`config.mk`:
```
export PLATFORM = asap7
export DESIGN_NAME = cursor_move_scheduler_flat
export DESIGN_NICKNAME = d
export VERILOG_FILES = /design/src/rtl/cursor_move_scheduler_if.sv /design/src/rtl/cursor_move_scheduler.sv /design/src/flat_wrapper.sv
export SDC_FILE = /design/constraint.sdc
export NUM_CORES = 1
export LEC_CHECK = 0
export BUFFER_PORTS_ARGS = -buffer_cell BUFx3_ASAP7_75t_R
export CAP_MARGIN = 20
export CELL_PAD_IN_SITES_DETAIL_PLACEMENT = 1
export CELL_PAD_IN_SITES_GLOBAL_PLACEMENT = 1
export CORE_MARGIN = 1
export CORE_UTILIZATION = 40
export CORNER = WC
export DETAILED_ROUTE_END_ITERATION = 8
export PLACE_DENSITY_LB_ADDON = 0.1
export SLEW_MARGIN = 20
export SYNTH_ARGS = -nofsm -noshare
export SYNTH_HDL_FRONTEND = slang
export SYNTH_SLANG_ARGS = --single-unit
```
`constraint.sdc`:
```
# times in ps, capacitances in fF
create_clock -name clk -period 539 [get_ports clk]
set_input_delay 53.9 -clock clk [delete_from_list [all_inputs] [get_ports clk]]
set_output_delay 53.9 -clock clk [all_outputs]
set_load 1 [all_outputs]
```
`src/rtl/cursor_move_scheduler_if.sv`:
```
// Signal bundle shared by the game FSM, human buttons, CPU player and cursor block
// around the cursor move scheduler.
interface cursor_move_scheduler_if;
  logic       turn_valid;
  logic       turn_owner;
  logic       btn_up;
  logic       btn_down;
  logic       btn_left;
  logic       btn_right;
  logic       ai_req;
  logic [3:0] ai_row;
  logic [3:0] ai_col;
  logic [3:0] cur_row;
  logic [3:0] cur_col;
  logic       mv_en;
  logic       mv_up;
  logic       mv_down;
  logic       mv_left;
  logic       mv_right;
  logic       ai_busy;
  logic       ai_done;

  modport master (
    output turn_valid, turn_owner, btn_up, btn_down, btn_left, btn_right,
           ai_req, ai_row, ai_col, cur_row, cur_col,
    input  mv_en, mv_up, mv_down, mv_left, mv_right, ai_busy, ai_done
  );

  modport slave (
    input  turn_valid, turn_owner, btn_up, btn_down, btn_left, btn_right,
           ai_req, ai_row, ai_col, cur_row, cur_col,
    output mv_en, mv_up, mv_down, mv_left, mv_right, ai_busy, ai_done
  );
endinterface

```
`src/rtl/cursor_move_scheduler.sv`:
```
// Arbitrates cursor moves between human buttons (press + auto-repeat) and the CPU target walk.
// Optional macro AI_DIAG_EN: CPU walk steps diagonally instead of row-then-column.
module cursor_move_scheduler #(
  parameter int TICK_DIV     = 1000000,
  parameter int REPEAT_START = 8,
  parameter int REPEAT_RATE  = 2,
  parameter int MAX_INDEX    = 9
) (
  input logic                   clk,
  input logic                   reset,
  cursor_move_scheduler_if.slave bus
);

  localparam int TW = $clog2(TICK_DIV);
  localparam int RW = $clog2(REPEAT_START + 1);
  localparam logic [TW-1:0] TICK_LAST  = TW'(TICK_DIV - 1);
  localparam logic [RW-1:0] RPT_FIRE   = RW'(REPEAT_START);
  localparam logic [RW-1:0] RPT_RELOAD = RW'(REPEAT_START - REPEAT_RATE);
  localparam logic [3:0]    MAX_IDX    = 4'(MAX_INDEX);

  typedef enum logic [2:0] {IDLE, HUMAN, AI_STEP, AI_WAIT, AI_DONE} state_e;

  // Direction vectors are packed as {up, down, left, right}.
  state_e        state_q, state_d;
  logic [TW-1:0] tick_cnt_q;
  logic [RW-1:0] rpt_cnt_q, rpt_cnt_d, rpt_next;
  logic          rpt_arm_q, rpt_arm_d;
  logic [3:0]    btn_prev_q;
  logic          req_used_q, req_used_d;
  logic [3:0]    tgt_row_q, tgt_row_d, tgt_col_q, tgt_col_d;
  logic          mv_en_q, mv_en_d;
  logic [3:0]    mv_dir_q, mv_dir_d;
  logic          busy_q, busy_d;
  logic          done_q, done_d;
  logic          tick;
  logic [3:0]    btn, rose, cand, row_dir, col_dir, ai_dir;

  function automatic logic [3:0] cancelOpposing(input logic [3:0] dirs, input logic [3:0] held);
    logic [3:0] r;
    r = dirs;
    if (held[3] && held[2]) r[3:2] = 2'b00;
    if (held[1] && held[0]) r[1:0] = 2'b00;
    return r;
  endfunction

  assign tick     = (tick_cnt_q == TICK_LAST);
  assign btn      = {bus.btn_up, bus.btn_down, bus.btn_left, bus.btn_right};
  assign rose     = btn & ~btn_prev_q;
  assign rpt_next = rpt_cnt_q + 1'b1;

  always_ff @(posedge clk or posedge reset) begin
    if (reset) begin
      state_q    <= IDLE;
      tick_cnt_q <= '0;
      rpt_cnt_q  <= '0;
      rpt_arm_q  <= 1'b0;
      btn_prev_q <= '0;
      req_used_q <= 1'b0;
      tgt_row_q  <= '0;
      tgt_col_q  <= '0;
      mv_en_q    <= 1'b0;
      mv_dir_q   <= '0;
      busy_q     <= 1'b0;
      done_q     <= 1'b0;
    end else begin
      state_q    <= state_d;
      tick_cnt_q <= tick ? '0 : tick_cnt_q + 1'b1;
      rpt_cnt_q  <= rpt_cnt_d;
      rpt_arm_q  <= rpt_arm_d;
      btn_prev_q <= btn;
      req_used_q <= req_used_d;
      tgt_row_q  <= tgt_row_d;
      tgt_col_q  <= tgt_col_d;
      mv_en_q    <= mv_en_d;
      mv_dir_q   <= mv_dir_d;
      busy_q     <= busy_d;
      done_q     <= done_d;
    end
  end

  // One cell toward the latched target; row is preferred unless walking diagonally.
  always_comb begin
    row_dir = 4'b0000;
    col_dir = 4'b0000;
    if (tgt_row_q > bus.cur_row)      row_dir = 4'b0100;
    else if (tgt_row_q < bus.cur_row) row_dir = 4'b1000;
    if (tgt_col_q > bus.cur_col)      col_dir = 4'b0001;
    else if (tgt_col_q < bus.cur_col) col_dir = 4'b0010;
`ifdef AI_DIAG_EN
    ai_dir = row_dir | col_dir;
`else
    ai_dir = (row_dir != 4'b0000) ? row_dir : col_dir;
`endif
  end

  always_comb begin
    state_d    = state_q;
    rpt_cnt_d  = rpt_cnt_q;
    rpt_arm_d  = rpt_arm_q;
    req_used_d = bus.ai_req ? req_used_q : 1'b0;
    tgt_row_d  = tgt_row_q;
    tgt_col_d  = tgt_col_q;
    mv_en_d    = 1'b0;
    mv_dir_d   = 4'b0000;
    busy_d     = busy_q;
    done_d     = 1'b0;
    cand       = 4'b0000;
    case (state_q)
      IDLE: begin
        rpt_arm_d = 1'b0;
        rpt_cnt_d = '0;
        if (bus.turn_valid && !bus.turn_owner) begin
          state_d = HUMAN;
        end else if (bus.turn_valid && bus.turn_owner && bus.ai_req && !req_used_q) begin
          tgt_row_d  = (bus.ai_row > MAX_IDX) ? MAX_IDX : bus.ai_row;
          tgt_col_d  = (bus.ai_col > MAX_IDX) ? MAX_IDX : bus.ai_col;
          busy_d     = 1'b1;
          req_used_d = 1'b1;
          state_d    = AI_STEP;
        end
      end
      HUMAN: begin
        if (!bus.turn_valid || bus.turn_owner) begin
          state_d   = IDLE;
          rpt_arm_d = 1'b0;
          rpt_cnt_d = '0;
        end else begin
          // Repeat arms only on a fresh press, so a button held across reset never auto-moves.
          if (rose != 4'b0000) begin
            cand      = rose;
            rpt_arm_d = 1'b1;
            rpt_cnt_d = '0;
          end else if (btn == 4'b0000) begin
            rpt_arm_d = 1'b0;
            rpt_cnt_d = '0;
          end else if (rpt_arm_q && tick) begin
            if (rpt_next == RPT_FIRE) begin
              cand      = btn;
              rpt_cnt_d = RPT_RELOAD;
            end else begin
              rpt_cnt_d = rpt_next;
            end
          end
          cand = cancelOpposing(cand, btn);
          if (cand != 4'b0000 && !mv_en_q) begin
            mv_en_d  = 1'b1;
            mv_dir_d = cand;
          end
        end
      end
      AI_STEP: begin
        if (!bus.turn_valid) begin
          state_d = IDLE;
          busy_d  = 1'b0;
        end else if (tick) begin
          if (tgt_row_q == bus.cur_row && tgt_col_q == bus.cur_col) begin
            state_d = AI_DONE;
            done_d  = 1'b1;
            busy_d  = 1'b0;
          end else begin
            mv_en_d  = 1'b1;
            mv_dir_d = ai_dir;
            state_d  = AI_WAIT;
          end
        end
      end
      AI_WAIT: begin
        if (!bus.turn_valid) begin
          state_d = IDLE;
          busy_d  = 1'b0;
        end else begin
          state_d = AI_STEP;
        end
      end
      AI_DONE: state_d = IDLE;
      default: state_d = IDLE;
    endcase
  end

  assign bus.mv_en    = mv_en_q;
  assign bus.mv_up    = mv_dir_q[3];
  assign bus.mv_down  = mv_dir_q[2];
  assign bus.mv_left  = mv_dir_q[1];
  assign bus.mv_right = mv_dir_q[0];
  assign bus.ai_busy  = busy_q;
  assign bus.ai_done  = done_q;

endmodule

```
`src/flat_wrapper.sv`:
```
// flat-port wrapper written by rule: the top's interface ports become plain ports
module cursor_move_scheduler_flat 
#(
  parameter int TICK_DIV     = 1000000,
  parameter int REPEAT_START = 8,
  parameter int REPEAT_RATE  = 2,
  parameter int MAX_INDEX    = 9
)
  (clk, reset, bus_turn_valid, bus_turn_owner, bus_btn_up, bus_btn_down, bus_btn_left, bus_btn_right, bus_ai_req, bus_ai_row, bus_ai_col, bus_cur_row, bus_cur_col, bus_mv_en, bus_mv_up, bus_mv_down, bus_mv_left, bus_mv_right, bus_ai_busy, bus_ai_done);
  cursor_move_scheduler_if bus_i ();
  input logic clk;
  input logic reset;
  input wire logic [$bits(bus_i.turn_valid)-1:0] bus_turn_valid;
  input wire logic [$bits(bus_i.turn_owner)-1:0] bus_turn_owner;
  input wire logic [$bits(bus_i.btn_up)-1:0] bus_btn_up;
  input wire logic [$bits(bus_i.btn_down)-1:0] bus_btn_down;
  input wire logic [$bits(bus_i.btn_left)-1:0] bus_btn_left;
  input wire logic [$bits(bus_i.btn_right)-1:0] bus_btn_right;
  input wire logic [$bits(bus_i.ai_req)-1:0] bus_ai_req;
  input wire logic [$bits(bus_i.ai_row)-1:0] bus_ai_row;
  input wire logic [$bits(bus_i.ai_col)-1:0] bus_ai_col;
  input wire logic [$bits(bus_i.cur_row)-1:0] bus_cur_row;
  input wire logic [$bits(bus_i.cur_col)-1:0] bus_cur_col;
  output wire logic [$bits(bus_i.mv_en)-1:0] bus_mv_en;
  output wire logic [$bits(bus_i.mv_up)-1:0] bus_mv_up;
  output wire logic [$bits(bus_i.mv_down)-1:0] bus_mv_down;
  output wire logic [$bits(bus_i.mv_left)-1:0] bus_mv_left;
  output wire logic [$bits(bus_i.mv_right)-1:0] bus_mv_right;
  output wire logic [$bits(bus_i.ai_busy)-1:0] bus_ai_busy;
  output wire logic [$bits(bus_i.ai_done)-1:0] bus_ai_done;
  assign bus_i.turn_valid = bus_turn_valid;
  assign bus_i.turn_owner = bus_turn_owner;
  assign bus_i.btn_up = bus_btn_up;
  assign bus_i.btn_down = bus_btn_down;
  assign bus_i.btn_left = bus_btn_left;
  assign bus_i.btn_right = bus_btn_right;
  assign bus_i.ai_req = bus_ai_req;
  assign bus_i.ai_row = bus_ai_row;
  assign bus_i.ai_col = bus_ai_col;
  assign bus_i.cur_row = bus_cur_row;
  assign bus_i.cur_col = bus_cur_col;
  assign bus_mv_en = bus_i.mv_en;
  assign bus_mv_up = bus_i.mv_up;
  assign bus_mv_down = bus_i.mv_down;
  assign bus_mv_left = bus_i.mv_left;
  assign bus_mv_right = bus_i.mv_right;
  assign bus_ai_busy = bus_i.ai_busy;
  assign bus_ai_done = bus_i.ai_done;
  cursor_move_scheduler #(.TICK_DIV(TICK_DIV), .REPEAT_START(REPEAT_START), .REPEAT_RATE(REPEAT_RATE), .MAX_INDEX(MAX_INDEX)) u_core (.clk(clk), .reset(reset), .bus(bus_i));
endmodule
```
Word-level counts from Yosys, hierarchy flattened:

Index checks and enable logic that the tools add are counted.

* input port bits: 25
* flip-flop bits (word level): 48
* output and inout bits: 7
* word-level logic and storage cells: 128

* reductions and logical operators: 26
* $lt $le $gt $ge: 6
* bitwise logic cells: 3
* eq/ne operators: 16
* multiplexer cells: 63
* $add $sub $neg: 2

Operator list (count)
* 4-bit 2-to-1 mux: 20
* 1-bit 2-to-1 mux: 22
* 20-bit by 1-bit adder with 20-bit output (second input constant): 1
* 20-bit == test (second input constant): 1
* 20-bit 2-to-1 mux: 1
* 3-bit 2-to-1 mux: 6
* 2-bit 2-to-1 mux: 8
* 4-bit one-hot mux with 2 select lines: 2
* 3-bit one-hot mux with 4 select lines: 1
* 4-bit nonzero test: 3
* 1-bit logical AND: 9
* 4-bit == test: 2
* 4-bit > comparator: 2
* 4-bit > comparator (second input constant): 2
* 4-bit less-than comparator: 2
* 3-bit by 2-bit == test with 1-bit output (second input constant): 2
* 3-bit by 2-bit != test with 1-bit output (second input constant): 2
* 3-bit AND reduction: 2
* 6-bit AND reduction: 1
* 5-bit by 1-bit != test with 1-bit output (second input constant): 1
* 4-bit by 1-bit adder with 4-bit output (second input constant): 1
* 4-bit AND: 1
* 4-bit == test (second input constant): 1
* 1-bit zero test: 4
* 15 further kinds: 19

Longest topological paths before layout:

Gate-level depths: netlist of the first run.

* depth in word-level cells: 14
* depth in mapped cells: 7
* gate-level depth less buffers: 6

Worst setup path before layout of the first run:

Ideal clock, no wire load.

* path kind: reg2reg
* from: register u_core.tick_cnt_q[0]
* to: register u_core.tick_cnt_q[18]
* path slack: -49.1 ps
* buffers on the path: 0
* library setup time: 33.9 ps
* cell stages (with the launch flop): 7
* data arrival time: 554.2 ps
* clock period less this slack: 588.1 ps
* path through: DFFASRHQNx1 > OR5x2 > OR5x2 > OR5x2 > OR3x2 > XOR2x2 > AND2x2

* word-level cells in the longest chain between the ends: 2
* elaborated cells on any way between the ends: 3

Ends and longest elaborated chain
* from (decl): line cursor_move_scheduler.sv:25 `logic [TW-1:0] tick_cnt_q;`
* from (signal assigned): line cursor_move_scheduler.sv:67 `tick_cnt_q <= tick ? '0 : tick_cnt_q + 1'b1;`
* 20-bit by 1-bit adder with 20-bit output or 20-bit == test (tied branches): line cursor_move_scheduler.sv:67, cursor_move_scheduler.sv:46
* 20-bit 2-to-1 mux *: line cursor_move_scheduler.sv:67

Every way passes the cells marked *; elsewhere a longest branch is shown, timed or not.
A chain may end at the register's enable or synchronous reset.

Worst setup path after layout of the first run:

* from: register u_core.tick_cnt_q[1]
* to: register u_core.tick_cnt_q[18]

Same word-level chain as after synthesis.

==> impl_summary.txt, run 1 <==
----------------------------------------------------
[Synth]
  Share of the synthesized area in the top cell type ... 48.13%
  Synthesized instance count ... 247
  Number of library cell types mapped by synthesis ... 34
  Number of register bits inferred by synthesis ... 48
  Yosys top cell by area ... DFFASRHQNx1_ASAP7_75t_R
  Most common cell in the synthesized netlist ... DFFASRHQNx1_ASAP7_75t_R
  List of most frequent post-synthesis cells ... DFFASRHQNx1_ASAP7_75t_R (48), INVx1_ASAP7_75t_R (31), XOR2x2_ASAP7_75t_R (19)
  Synth Cell Area ... 37.81 sq um
  Yosys Warn Count ... 1
  Sequential-to-total area share from yosys stat ... 48.13%
  Post-Syn Area per Cell ... 0.1531 sq um
  Share of synthesized flip-flops with an asynchronous set or reset ... 100.0%
  Most area-consuming cells after synthesis ... DFFASRHQNx1_ASAP7_75t_R (48%), XOR2x2_ASAP7_75t_R (8.1%), OAI21x1_ASAP7_75t_R (4.0%), INVx1_ASAP7_75t_R (3.6%), AND2x2_ASAP7_75t_R (3.5%)
  Most used flip-flop cell after synthesis ... DFFASRHQNx1_ASAP7_75t_R

[Routing]
  Antenna Nets Post-Route ... 0
  First DRT Iteration DRCs ... 36
  Remaining design rule violation count ... 0
  First-pass detailed-route iteration total ... 4
  Total via count in the routed design ... 2576
  Total detailed-routing wirelength ... 667 microns
  Wire length per cell ... 1.566 microns
  Ratio of routed vias to standard cells ... 6.047

[Critical path]
  Startpoint of the worst-slack reg-to-reg timing path ... u_core.tick_cnt_q[1]
  Path type of the worst setup path ... reg -> reg
  Arrival time at the worst endpoint ... 593 ps
  Worst-case register-to-register setup slack ... 7 ps
  Largest stage delay on the critical path ... 107 ps
  Slowest-stage cell, CP ... DFFASRHQNx1_ASAP7_75t_R
  Cell repeated most along the worst path ... OR5x2_ASAP7_75t_R
  Crit-path max FO ... 3
  Required time at the worst-slack endpoint ... 600 ps
  Depth of the worst register-to-register path ... 6
  Worst reg2reg path endpoint ... u_core.tick_cnt_q[18]
  Nature of the critical path endpoint ... flip-flop
  Startpoint class of the critical path ... flip-flop
  Sequence of cells on the critical path ... OR5x2 -> OR5x2 -> OR5x2 -> OR3x2 -> XOR2x2 -> AND2x2

[Die]
  Number of placement rows ... 35
  Starting Density ... 41.39%
  Area of the core ... 91.34 sq um
  Floorplan die area ... 137.4 sq um
  Die Span Y ... 11.72 microns
  Horizontal die dimension ... 11.72 microns
  Number of I/O pins ... 32

[Final layout]
  Layout-stage area growth over the synthesis result ... 24.26%
  Fill cell instance count of the final layout ... 625
  Number of diodes added for antenna fixing ... 0
  Share of layout cells above drive strength 1 ... 39.04%
  Core Util, Final ... 51.43%
  Final standard cell count with taps included and fillers excluded ... 426
  Final Net Count ... 380

[Global route]
  Number of global-route vias before repair ... 2580
  First-pass GRT wire length ... 1137 microns
  GRT Overall Usage ... 6.317%
  Largest net degree at the start of global routing ... 35
  Leftover overflow at the end of global routing ... 0

[Placement]
  Final GP Congestion ... 0.5241
  Port Buffer Count ... 31
  # placed instances ... 401
  HPWL reported at the end of detailed placement ... 520 microns
  Setup slack at placement ... -0.3345 ps

[STA]
  Unrepaired setup endpoints after global routing ... yes
  Number of failing hold endpoints at the final stage ... 0
  Final critical-path required period ... 531.8 ps
  Max Clock Freq ... 1881 MHz
  Slew at the pin closest to its max-slew limit ... 227.9 ps
  Minimum setup slack in the final design ... 7.237 ps
  Final-report setup violation count ... 0
  Max Slew Vio Count ... 0
  Worst clock skew ... 10.78 ps
  Ratio of final minimum period to clock period ... 98.66%
  Slew margin rel. ... 28.80%
  Final setup TNS ... 0 ps

[Clock tree]
  Clock network latency to the later pin of the worst-skew pair ... 88 ps
  Post-CTS clock slew at the launch and capture registers of the worst setup and hold paths ... 74 ps
  CTS tree ... built
  Clock tree sinks ... 48
  H-tree levels ... 2
  Clock root cell ... BUFx2_ASAP7_75t_R
  Inserted Clock Buffers ... 5
  Number of buffers between clock root and the deepest sink ... 2

[Power and ir drop]
  Power Dens Cells ... 3925 nW/um^2
  Leakage power summed over all cells ... 479.3 nW
  Maximum vdd drop ... 1.599 mV
  Tot Pwr ... 0.1844 mW

[Flow run]
  Max-cap violations ... 0

[Min path]
  Hold Crit Endpoint ... u_core.tgt_row_q[2]
  Path type of the worst min-delay path ... in -> reg
  Startpoint of the tightest hold check path ... bus_ai_row[3]
  Instance count along the most critical hold path ... 4

[Outcome]
  Status ... finished clean

----------------------------------------------------
[stage by stage]
stage	area [sq um]	hold slack, ps
6_report	46.98	7.624
5_1_grt	46.98	2.430
4_1_cts	46.89	1.548
3_5_place_dp	45.08	64.17
3_3_place_gp	45.08	63.26
2_1_floorplan	39.86	35.04
[per-layer routing]
layer | part of all wire [%] | GRT usage, % | routed length (microns) | vias up
M7 | 0 | 0 | 0 | -
M5 | 3.4 | 2.069 | 23 | 0
M3 | 49 | 12.71 | 327 | 79
M2 | 41 | 14.08 | 276 | 1452
M6 | 0 | 0 | 0 | 0
M1 | - | - | - | 1024
M4 | 6.0 | 2.058 | 40 | 21
[worst max path at each step]
stage                          from  cells after the start  slack [ps]               endpoint
6_report       u_core.tick_cnt_q[1]                      6           7  u_core.tick_cnt_q[18]
5_1_grt        u_core.tick_cnt_q[1]                      7          -5  u_core.tick_cnt_q[19]
4_1_cts        u_core.tick_cnt_q[1]                      7           2  u_core.tick_cnt_q[19]
3_5_place_dp   u_core.tick_cnt_q[4]                      7        -0.3  u_core.tick_cnt_q[19]
3_3_place_gp   u_core.tick_cnt_q[4]                      7           2  u_core.tick_cnt_q[19]
2_1_floorplan  u_core.tick_cnt_q[0]                      6         -49  u_core.tick_cnt_q[18]
[cell families (layout without fill, tap and decap cells)]
| family | count (synthesis) | after routing | share of synthesized area [%] |
|---|---|---|---|
| AO/OA/AOI/OAI | 52 | 52 | 15.46 |
| XOR/XNOR | 20 | 20 | 8.484 |
| adder cells (fa/ha/maj) | 4 | 4 | 1.388 |
| buffers and inverters | 38 | 100 | 4.936 |
| flip-flops | 48 | 48 | 48.13 |
| other | 1 | 48 | 0.1157 |
| AND/OR/NAND/NOR | 84 | 84 | 21.48 |
[registers in the layout, summed over array words and instances (netlist names), 3 cells and up]
name,count
u_core.tgt_row_q,4
u_core.tgt_col_q,4
u_core.tick_cnt_q,20
u_core.btn_prev_q,4
u_core.rpt_cnt_q,4
u_core.state_q,3
u_core.mv_dir_q,4
[layout make-up]
cell class	instances	area, sq um	area share (%)
sequential	48	18.20	38.73
tie	48	2.100	4.469
clock buffer	5	0.3645	0.7759
tap	70	2.041	4.345
multi-input combinational	160	17.70	37.68
clock inverter	3	0.2770	0.5897
inverter	31	1.371	2.917
timing repair buffer	61	4.928	10.49
[power by group]
part / total [mW] / leakage [nW] / switching, mW / internal [mW]
logic: 0.0647 / 370 / 0.0273 / 0.0370
clock network: 0.0387 / 9.31 / 0.0283 / 0.0103
registers: 0.0811 / 99.5 / 0.0105 / 0.0705
[critical path: cells and delay by family, from the launching register on]
kind	cells	cell delay [ps]
xor+xnor	1	52
flops	1	107
simple gates	5	347
[placed cells by master (no fill, tap or decap), types with 4 or more instances in the layout]
master	synthesis	routed
AO21x1_ASAP7_75t_R	9	9
BUFx2_ASAP7_75t_R	7	33
DFFASRHQNx1_ASAP7_75t_R	48	48
INVx1_ASAP7_75t_R	31	30
BUFx3_ASAP7_75t_R	0	33
TIEHIx1_ASAP7_75t_R	1	48
AND2x2_ASAP7_75t_R	15	15
OA211x2_ASAP7_75t_R	7	7
AND3x1_ASAP7_75t_R	12	12
AO32x1_ASAP7_75t_R	4	4
OAI21x1_ASAP7_75t_R	13	13
OR4x1_ASAP7_75t_R	6	6
OR3x1_ASAP7_75t_R	13	13
NOR2x1_ASAP7_75t_R	6	6
NAND2x1_ASAP7_75t_R	10	10
MAJx2_ASAP7_75t_R	4	4
OA21x2_ASAP7_75t_R	11	11
XOR2x2_ASAP7_75t_R	19	19
AND4x1_ASAP7_75t_R	5	5
[repair_timing]
action	CTS	global route
hold buffers	15	1
setup buffers	1	0
endpoints found under the setup margin	2	2
endpoints found under the hold margin	11	1
gates cloned	0	0
pin swaps	3	3
gates resized for setup	0	1
(Power assumes the default switching activity.)
==> run 2, diff against run 1 <==
==> constraint.sdc (replaced) <==
# times in ps, capacitances in fF
create_clock -name clk -period 539 [get_ports clk]
set_input_delay 26.95 -clock clk [delete_from_list [all_inputs] [get_ports clk]]
set_output_delay 26.95 -clock clk [all_outputs]
set_load 1 [all_outputs]
==> run 2 against run 1 <==
Worst hold slack lost 6.0 ps. Combinational power grew 7.1%. Via count grew 7.5%. Cell count grew 6.8%. Register-to-register slack lost 7 ps. Fmax shrank 1.2%. Total power grew 4.2%. Wire length grew 6.9%. Clock-buffer cell count is the same. Sequential power is essentially flat.
==> impl_summary.txt, run 2 (synthesis results as in run 1) <==
----------------------------------------------------
[Outcome]
  Status ... finished clean

[STA]
  Worst hold margin ... 1.654 ps
  Final critical-path required period ... 538.4 ps
  Final-report setup violation count ... 0
  Minimum setup slack in the final design ... 0.5661 ps
  Max Clock Freq ... 1857 MHz
  Worst clock skew ... 12.05 ps
  Final setup TNS ... 0 ps
  Slew margin rel. ... 55.13%
  Number of failing hold endpoints at the final stage ... 0
  Ratio of final minimum period to clock period ... 99.89%
  Slew at the pin closest to its max-slew limit ... 143.6 ps
  Max Slew Vio Count ... 0
  Unrepaired setup endpoints after global routing ... yes

[Critical path]
  Crit-path max FO ... 4
  Cell repeated most along the worst path ... OR5x2_ASAP7_75t_R
  Worst-case register-to-register setup slack ... 0.6 ps
  Required time at the worst-slack endpoint ... 602 ps
  Startpoint of the worst-slack reg-to-reg timing path ... u_core.tick_cnt_q[0]
  Sequence of cells on the critical path ... OR5x2 -> OR5x2 -> OR5x2 -> OR3x2 -> XOR2x2 -> AND2x2
  Startpoint class of the critical path ... flip-flop
  Path type of the worst setup path ... reg -> reg
  Depth of the worst register-to-register path ... 6
  Worst reg2reg path endpoint ... u_core.tick_cnt_q[18]
  Arrival time at the worst endpoint ... 601 ps
  Nature of the critical path endpoint ... flip-flop
  Largest stage delay on the critical path ... 109 ps
  Slowest-stage cell, CP ... DFFASRHQNx1_ASAP7_75t_R
  Beginning of the critical path ... u_core.tick_cnt_q[0]

[Final layout]
  Fill cell instance count of the final layout ... 654
  Commonest cells after routing, fill and taps aside ... BUFx2_ASAP7_75t_R (61), DFFASRHQNx1_ASAP7_75t_R (48), TIEHIx1_ASAP7_75t_R (48)
  Number of diodes added for antenna fixing ... 0
  Layout-stage area growth over the synthesis result ... 30.50%
  Final standard cell area without fillers ... 49.34 sq um
  Final standard cell count with taps included and fillers excluded ... 455
  Most flop-heavy register ... u_core.tick_cnt_q
  Flip-flop count of the largest register after layout ... 20
  Most common cell after layout, fill and taps aside ... BUFx2_ASAP7_75t_R
  Core Util, Final ... 54.01%
  Share of layout cells above drive strength 1 ... 43.64%
  Final Net Count ... 409

[Global route]
  Leftover overflow at the end of global routing ... 0
  Number of global-route vias before repair ... 2746
  Largest net degree at the start of global routing ... 18
  GRT Overall Usage ... 6.791%
  First-pass GRT wire length ... 1226 microns

[Die]
  Floorplan die area ... 137.4 sq um
  Die Span Y ... 11.72 microns
  Area of the core ... 91.34 sq um
  Starting Density ... 41.39%
  Horizontal die dimension ... 11.72 microns
  Number of placement rows ... 35
  Number of I/O pins ... 32

[Clock tree]
  Clock network latency to the later pin of the worst-skew pair ... 90 ps
  Number of buffers between clock root and the deepest sink ... 2
  Post-CTS clock slew at the launch and capture registers of the worst setup and hold paths ... 79 ps
  Inserted Clock Buffers ... 5
  H-tree levels ... 2
  Clock tree sinks ... 48
  Clock root cell ... BUFx2_ASAP7_75t_R
  CTS tree ... built

[Power and ir drop]
  Leakage power summed over all cells ... 520.6 nW
  Internal power ... 0.1220 mW
  Maximum vdd drop ... 1.492 mV
  Switching power as a share of total power ... 36.24%
  Power share of the combinational group ... 36.1%
  Flop pwr share ... 42.3%
  Tot Pwr ... 0.1922 mW
  Power Dens Cells ... 3895 nW/um^2
  Clk pwr share ... 21.6%
  Sw Pwr ... 0.06964 mW

[Routing]
  Remaining design rule violation count ... 0
  First-pass detailed-route iteration total ... 4
  Total detailed-routing wirelength ... 713 microns
  Antenna Nets Post-Route ... 0
  Total via count in the routed design ... 2770
  Wire length per cell ... 1.567 microns
  Ratio of routed vias to standard cells ... 6.088
  First DRT Iteration DRCs ... 45

[Placement]
  Placed inst area ... 45.42 sq um
  Port Buffer Count ... 31
  Setup slack at placement ... -4.859 ps
  # placed instances ... 403
  Final GP Congestion ... 0.5335
  HPWL reported at the end of detailed placement ... 535.6 microns

[Min path]
  Instance count along the most critical hold path ... 5
  Startpoint of the tightest hold check path ... bus_ai_col[3]
  Hold Crit Endpoint ... u_core.tgt_col_q[1]
  Path type of the worst min-delay path ... in -> reg

[Flow run]
  Max-cap violations ... 0

----------------------------------------------------
run 2: area by class of cell:
cell class | count | area [sq um] | area share (%)
Sequential cell | 48 | 18.20 | 36.88
Multi-Input combinational cell | 160 | 17.70 | 35.87
Timing Repair Buffer | 90 | 7.232 | 14.66
Tie cell | 48 | 2.100 | 4.255
Tap cell | 70 | 2.041 | 4.137
Inverter | 31 | 1.371 | 2.778
Clock buffer | 5 | 0.3645 | 0.7388
Clock inverter | 3 | 0.3353 | 0.6797
run 2: worst max-delay path by stage:
stage                             to  slack, ps  cells after the start
6_report       u_core.tick_cnt_q[18]        0.6                      6
5_1_grt        u_core.tick_cnt_q[19]        -10                      7
4_1_cts        u_core.tick_cnt_q[18]        0.4                      6
3_5_place_dp   u_core.tick_cnt_q[19]         -5                      7
3_3_place_gp   u_core.tick_cnt_q[19]          2                      7
2_1_floorplan  u_core.tick_cnt_q[18]        -49                      6
run 2: critical path: cells and delay by family, from the launching register on:
kind	cells	cell delay, ps
AND/OR/NAND/NOR	5	349
flip-flops	1	109
XOR/XNOR	1	52
run 2: routing by layer:
layer	track usage, %	part of all wire (%)	vias to the layer above	routed length (microns)
M2	15.00	40	1577	286
M7	0	0	-	0
M6	0	0	0	0
M5	1.948	3.4	0	24
M1	-	-	1082	-
M4	1.940	5.2	19	37
M3	14.17	51	92	365
run 2: power by group through the flow:
stage | sequential [mW] | combinational, mW | clock (mW)
after global placement | 0.0831 | 0.0629 | 0
after global routing | 0.0823 | 0.0728 | 0.0445
after CTS | 0.0815 | 0.0692 | 0.0423
final | 0.0813 | 0.0693 | 0.0415
after detailed placement | 0.0834 | 0.0638 | 0
after floorplan | 0.0817 | 0.0542 | 0
run 2: what timing repair did:
| action | in CTS | in global routing |
|---|---|---|
| hold endpoints to repair | 42 | 0 |
| resized for setup | 1 | 0 |
| setup endpoints to repair | 2 | 2 |
| setup buffers | 5 | 2 |
| pin swaps | 4 | 1 |
| hold buffers | 37 | 0 |
==> run 3, diff against run 2 <==
CORE_ASPECT_RATIO = 0.75   (was not set)
CORE_UTILIZATION = 43   (was 40)
==> run 3 against run 2 <==
First-iteration DRC count increased by 40%. Final area down 1.9%. Register-to-register slack improved by 9.5 ps. Combinational power down 3%. Via count shrank 0.32%. Wire length is 2.2% higher. Clock-buffer cell count rose by 2. Flip-flop and latch count unchanged. Cell count fell by 5.1%. Worst setup slack better by 9.5 ps. Critical endpoint unchanged. Largest cell class unchanged. Highest routed layer unchanged.
==> impl_summary.txt, run 3 (synthesis results as in run 1) <==
----------------------------------------------------
[Outcome]
  Status ... finished clean

[Die]
  Area of the core ... 84.56 sq um
  Starting Density ... 44.71%
  Die Span Y ... 10.12 microns
  Number of placement rows ... 29
  Horizontal die dimension ... 12.83 microns
  Number of I/O pins ... 32
  Floorplan die area ... 129.8 sq um

[Final layout]
  Layout-stage area growth over the synthesis result ... 28.04%
  Commonest cells after routing, fill and taps aside ... DFFASRHQNx1_ASAP7_75t_R (48), TIEHIx1_ASAP7_75t_R (48), BUFx2_ASAP7_75t_R (46)
  Flip-flop count of the largest register after layout ... 20
  Final Net Count ... 398
  Core Util, Final ... 57.24%
  Number of diodes added for antenna fixing ... 0
  Share of layout cells above drive strength 1 ... 41.98%
  Most flop-heavy register ... u_core.tick_cnt_q

[Clock tree]
  Number of buffers between clock root and the deepest sink ... 2
  Clock root cell ... BUFx4_ASAP7_75t_R
  Post-CTS clock slew at the launch and capture registers of the worst setup and hold paths ... 40 ps
  H-tree levels ... 2
  Clock tree sinks ... 48
  Inserted Clock Buffers ... 5
  CTS tree ... built
  Clock network latency to the later pin of the worst-skew pair ... 83 ps

[STA]
  Final-report setup violation count ... 0
  Ratio of final minimum period to clock period ... 98.13%
  Worst clock skew ... 6.067 ps
  Max Slew Vio Count ... 0
  Unrepaired setup endpoints after global routing ... no
  Max Clock Freq ... 1891 MHz
  Slew at the pin closest to its max-slew limit ... 143.2 ps
  Final critical-path required period ... 528.9 ps
  Slew margin rel. ... 55.25%
  Number of failing hold endpoints at the final stage ... 0

[Critical path]
  Required time at the worst-slack endpoint ... 595 ps
  Depth of the worst register-to-register path ... 6
  Startpoint class of the critical path ... flip-flop
  Cell repeated most along the worst path ... OR5x2_ASAP7_75t_R
  Sequence of cells on the critical path ... OR5x2 -> OR5x2 -> OR5x2 -> OR3x2 -> XOR2x2 -> AND2x2
  Largest stage delay on the critical path ... 98 ps
  Nature of the critical path endpoint ... flip-flop
  Path type of the worst setup path ... reg -> reg
  Worst-case register-to-register setup slack ... 10 ps
  Crit-path max FO ... 4
  Number of buffer and inverter stages on the critical path ... 0
  Beginning of the critical path ... u_core.tick_cnt_q[0]
  Worst reg2reg path endpoint ... u_core.tick_cnt_q[18]
  Top cell family by delay on the critical path ... simple AND/OR/NAND/NOR gates
  Startpoint of the worst-slack reg-to-reg timing path ... u_core.tick_cnt_q[0]
  Slowest-stage cell, CP ... DFFASRHQNx1_ASAP7_75t_R
  Arrival time at the worst endpoint ... 585 ps

[Placement]
  Port Buffer Count ... 31
  Final GP Congestion ... 0.5905
  HPWL reported at the end of detailed placement ... 550.7 microns

[Global route]
  First-pass GRT wire length ... 1214 microns
  GRT Overall Usage ... 7.321%
  Number of global-route vias before repair ... 2599
  Largest net degree at the start of global routing ... 17
  Leftover overflow at the end of global routing ... 0

[Routing]
  Remaining design rule violation count ... 0
  Wire length per cell ... 1.688 microns
  Total detailed-routing wirelength ... 729 microns
  First DRT Iteration DRCs ... 63
  WL M3 ... 359 microns
  Length of routed M4 wiring ... 49 microns
  M2 layer wirelength in the final routing ... 302 microns
  First-pass detailed-route iteration total ... 4
  Topmost layer with routed signal wires ... M5
  Total via count in the routed design ... 2761
  Antenna Nets Post-Route ... 0
  Ratio of routed vias to standard cells ... 6.391

[Flow run]
  Max-cap violations ... 0

[Min path]
  Path type of the worst min-delay path ... in -> reg
  Instance count along the most critical hold path ... 5
  Hold Crit Endpoint ... u_core.tgt_row_q[2]
  Startpoint of the tightest hold check path ... bus_ai_row[2]

[Power and ir drop]
  Tot Pwr ... 0.1956 mW
  Power Dens Cells ... 4041 nW/um^2
  Maximum vdd drop ... 1.751 mV
  Leakage power summed over all cells ... 508.8 nW

----------------------------------------------------
run 3: changes by cell type in the layout (fill, tap and decap cells not counted):
cell	delta
BUFx10_ASAP7_75t_R	+2
BUFx2_ASAP7_75t_R	-15
BUFx4_ASAP7_75t_R	+5
BUFx6f_ASAP7_75t_R	-1
INVx3_ASAP7_75t_R	+1
INVx5_ASAP7_75t_R	-1
INVx6_ASAP7_75t_R	-2
run 3: repair_timing:
item                       CTS  global route
setup buffers                0             2
setup endpoints to repair    2             2
gates resized for setup      0             1
pin swaps                    2             3
hold endpoints to repair    22             2
hold buffers                29             2
run 3: worst register-to-register path: stages, from the launching register on:
cell	delay, ps
DFFASRHQNx1_ASAP7_75t_R	98
OR5x2_ASAP7_75t_R	92
OR5x2_ASAP7_75t_R	80
OR5x2_ASAP7_75t_R	85
OR3x2_ASAP7_75t_R	66
XOR2x2_ASAP7_75t_R	54
AND2x2_ASAP7_75t_R	28
run 3: worst max path at each step:
stage / cells after the start / to / slack (ps)
after floorplan: 6 / u_core.tick_cnt_q[18] / -49
after global placement: 7 / u_core.tick_cnt_q[19] / 1
after detailed placement: 7 / u_core.tick_cnt_q[19] / -3
after CTS: 7 / u_core.tick_cnt_q[19] / 6
after global routing: 6 / u_core.tick_cnt_q[18] / 5
final: 6 / u_core.tick_cnt_q[18] / 10
run 3: stage by stage:
| step | cell area, sq um | instances | hold slack, ps | TNS [ps] | setup slack, ps |
|---|---|---|---|---|---|
| 6_report | 48.41 | 432 | 1.066 | 0 | 10.10 |
| 5_1_grt | 48.41 | 432 | 1.736 | 0 | 5.247 |
| 4_1_cts | 48.10 | 428 | 0.008188 | 0 | 5.650 |
| 3_5_place_dp | 45.13 | 391 | 36.13 | -3.951 | -3.071 |
| 3_3_place_gp | 44.72 | 389 | 36.16 | 0 | 0.9630 |
| 2_1_floorplan | 39.86 | 294 | 8.093 | -71.03 | -49.11 |
run 3: metal layers:
layer | GRT usage [%] | vias up
M6 | 0 | 0
M7 | 0 | -
M1 | - | 1060
M5 | 1.975 | 0
M4 | 1.999 | 21
M2 | 17.11 | 1560
M3 | 14.57 | 120
run 3: area by class of cell:
cell class,instances,area [sq um]
fill,615,36.16
sequential,48,18.20
multi-input combinational,160,17.70
timing repair buffer,79,6.488
tie,48,2.100
tap,58,1.691
inverter,31,1.371
clock buffer,7,0.7873
clock inverter,1,0.07290
run 3: report_power, final:
part / leakage, nW / switching [mW] / total (mW) / internal (mW)
sequential: 99.5 / 0.0106 / 0.0813 / 0.0705
combinational: 395 / 0.0283 / 0.0674 / 0.0387
clock: 14.5 / 0.0257 / 0.0470 / 0.0213
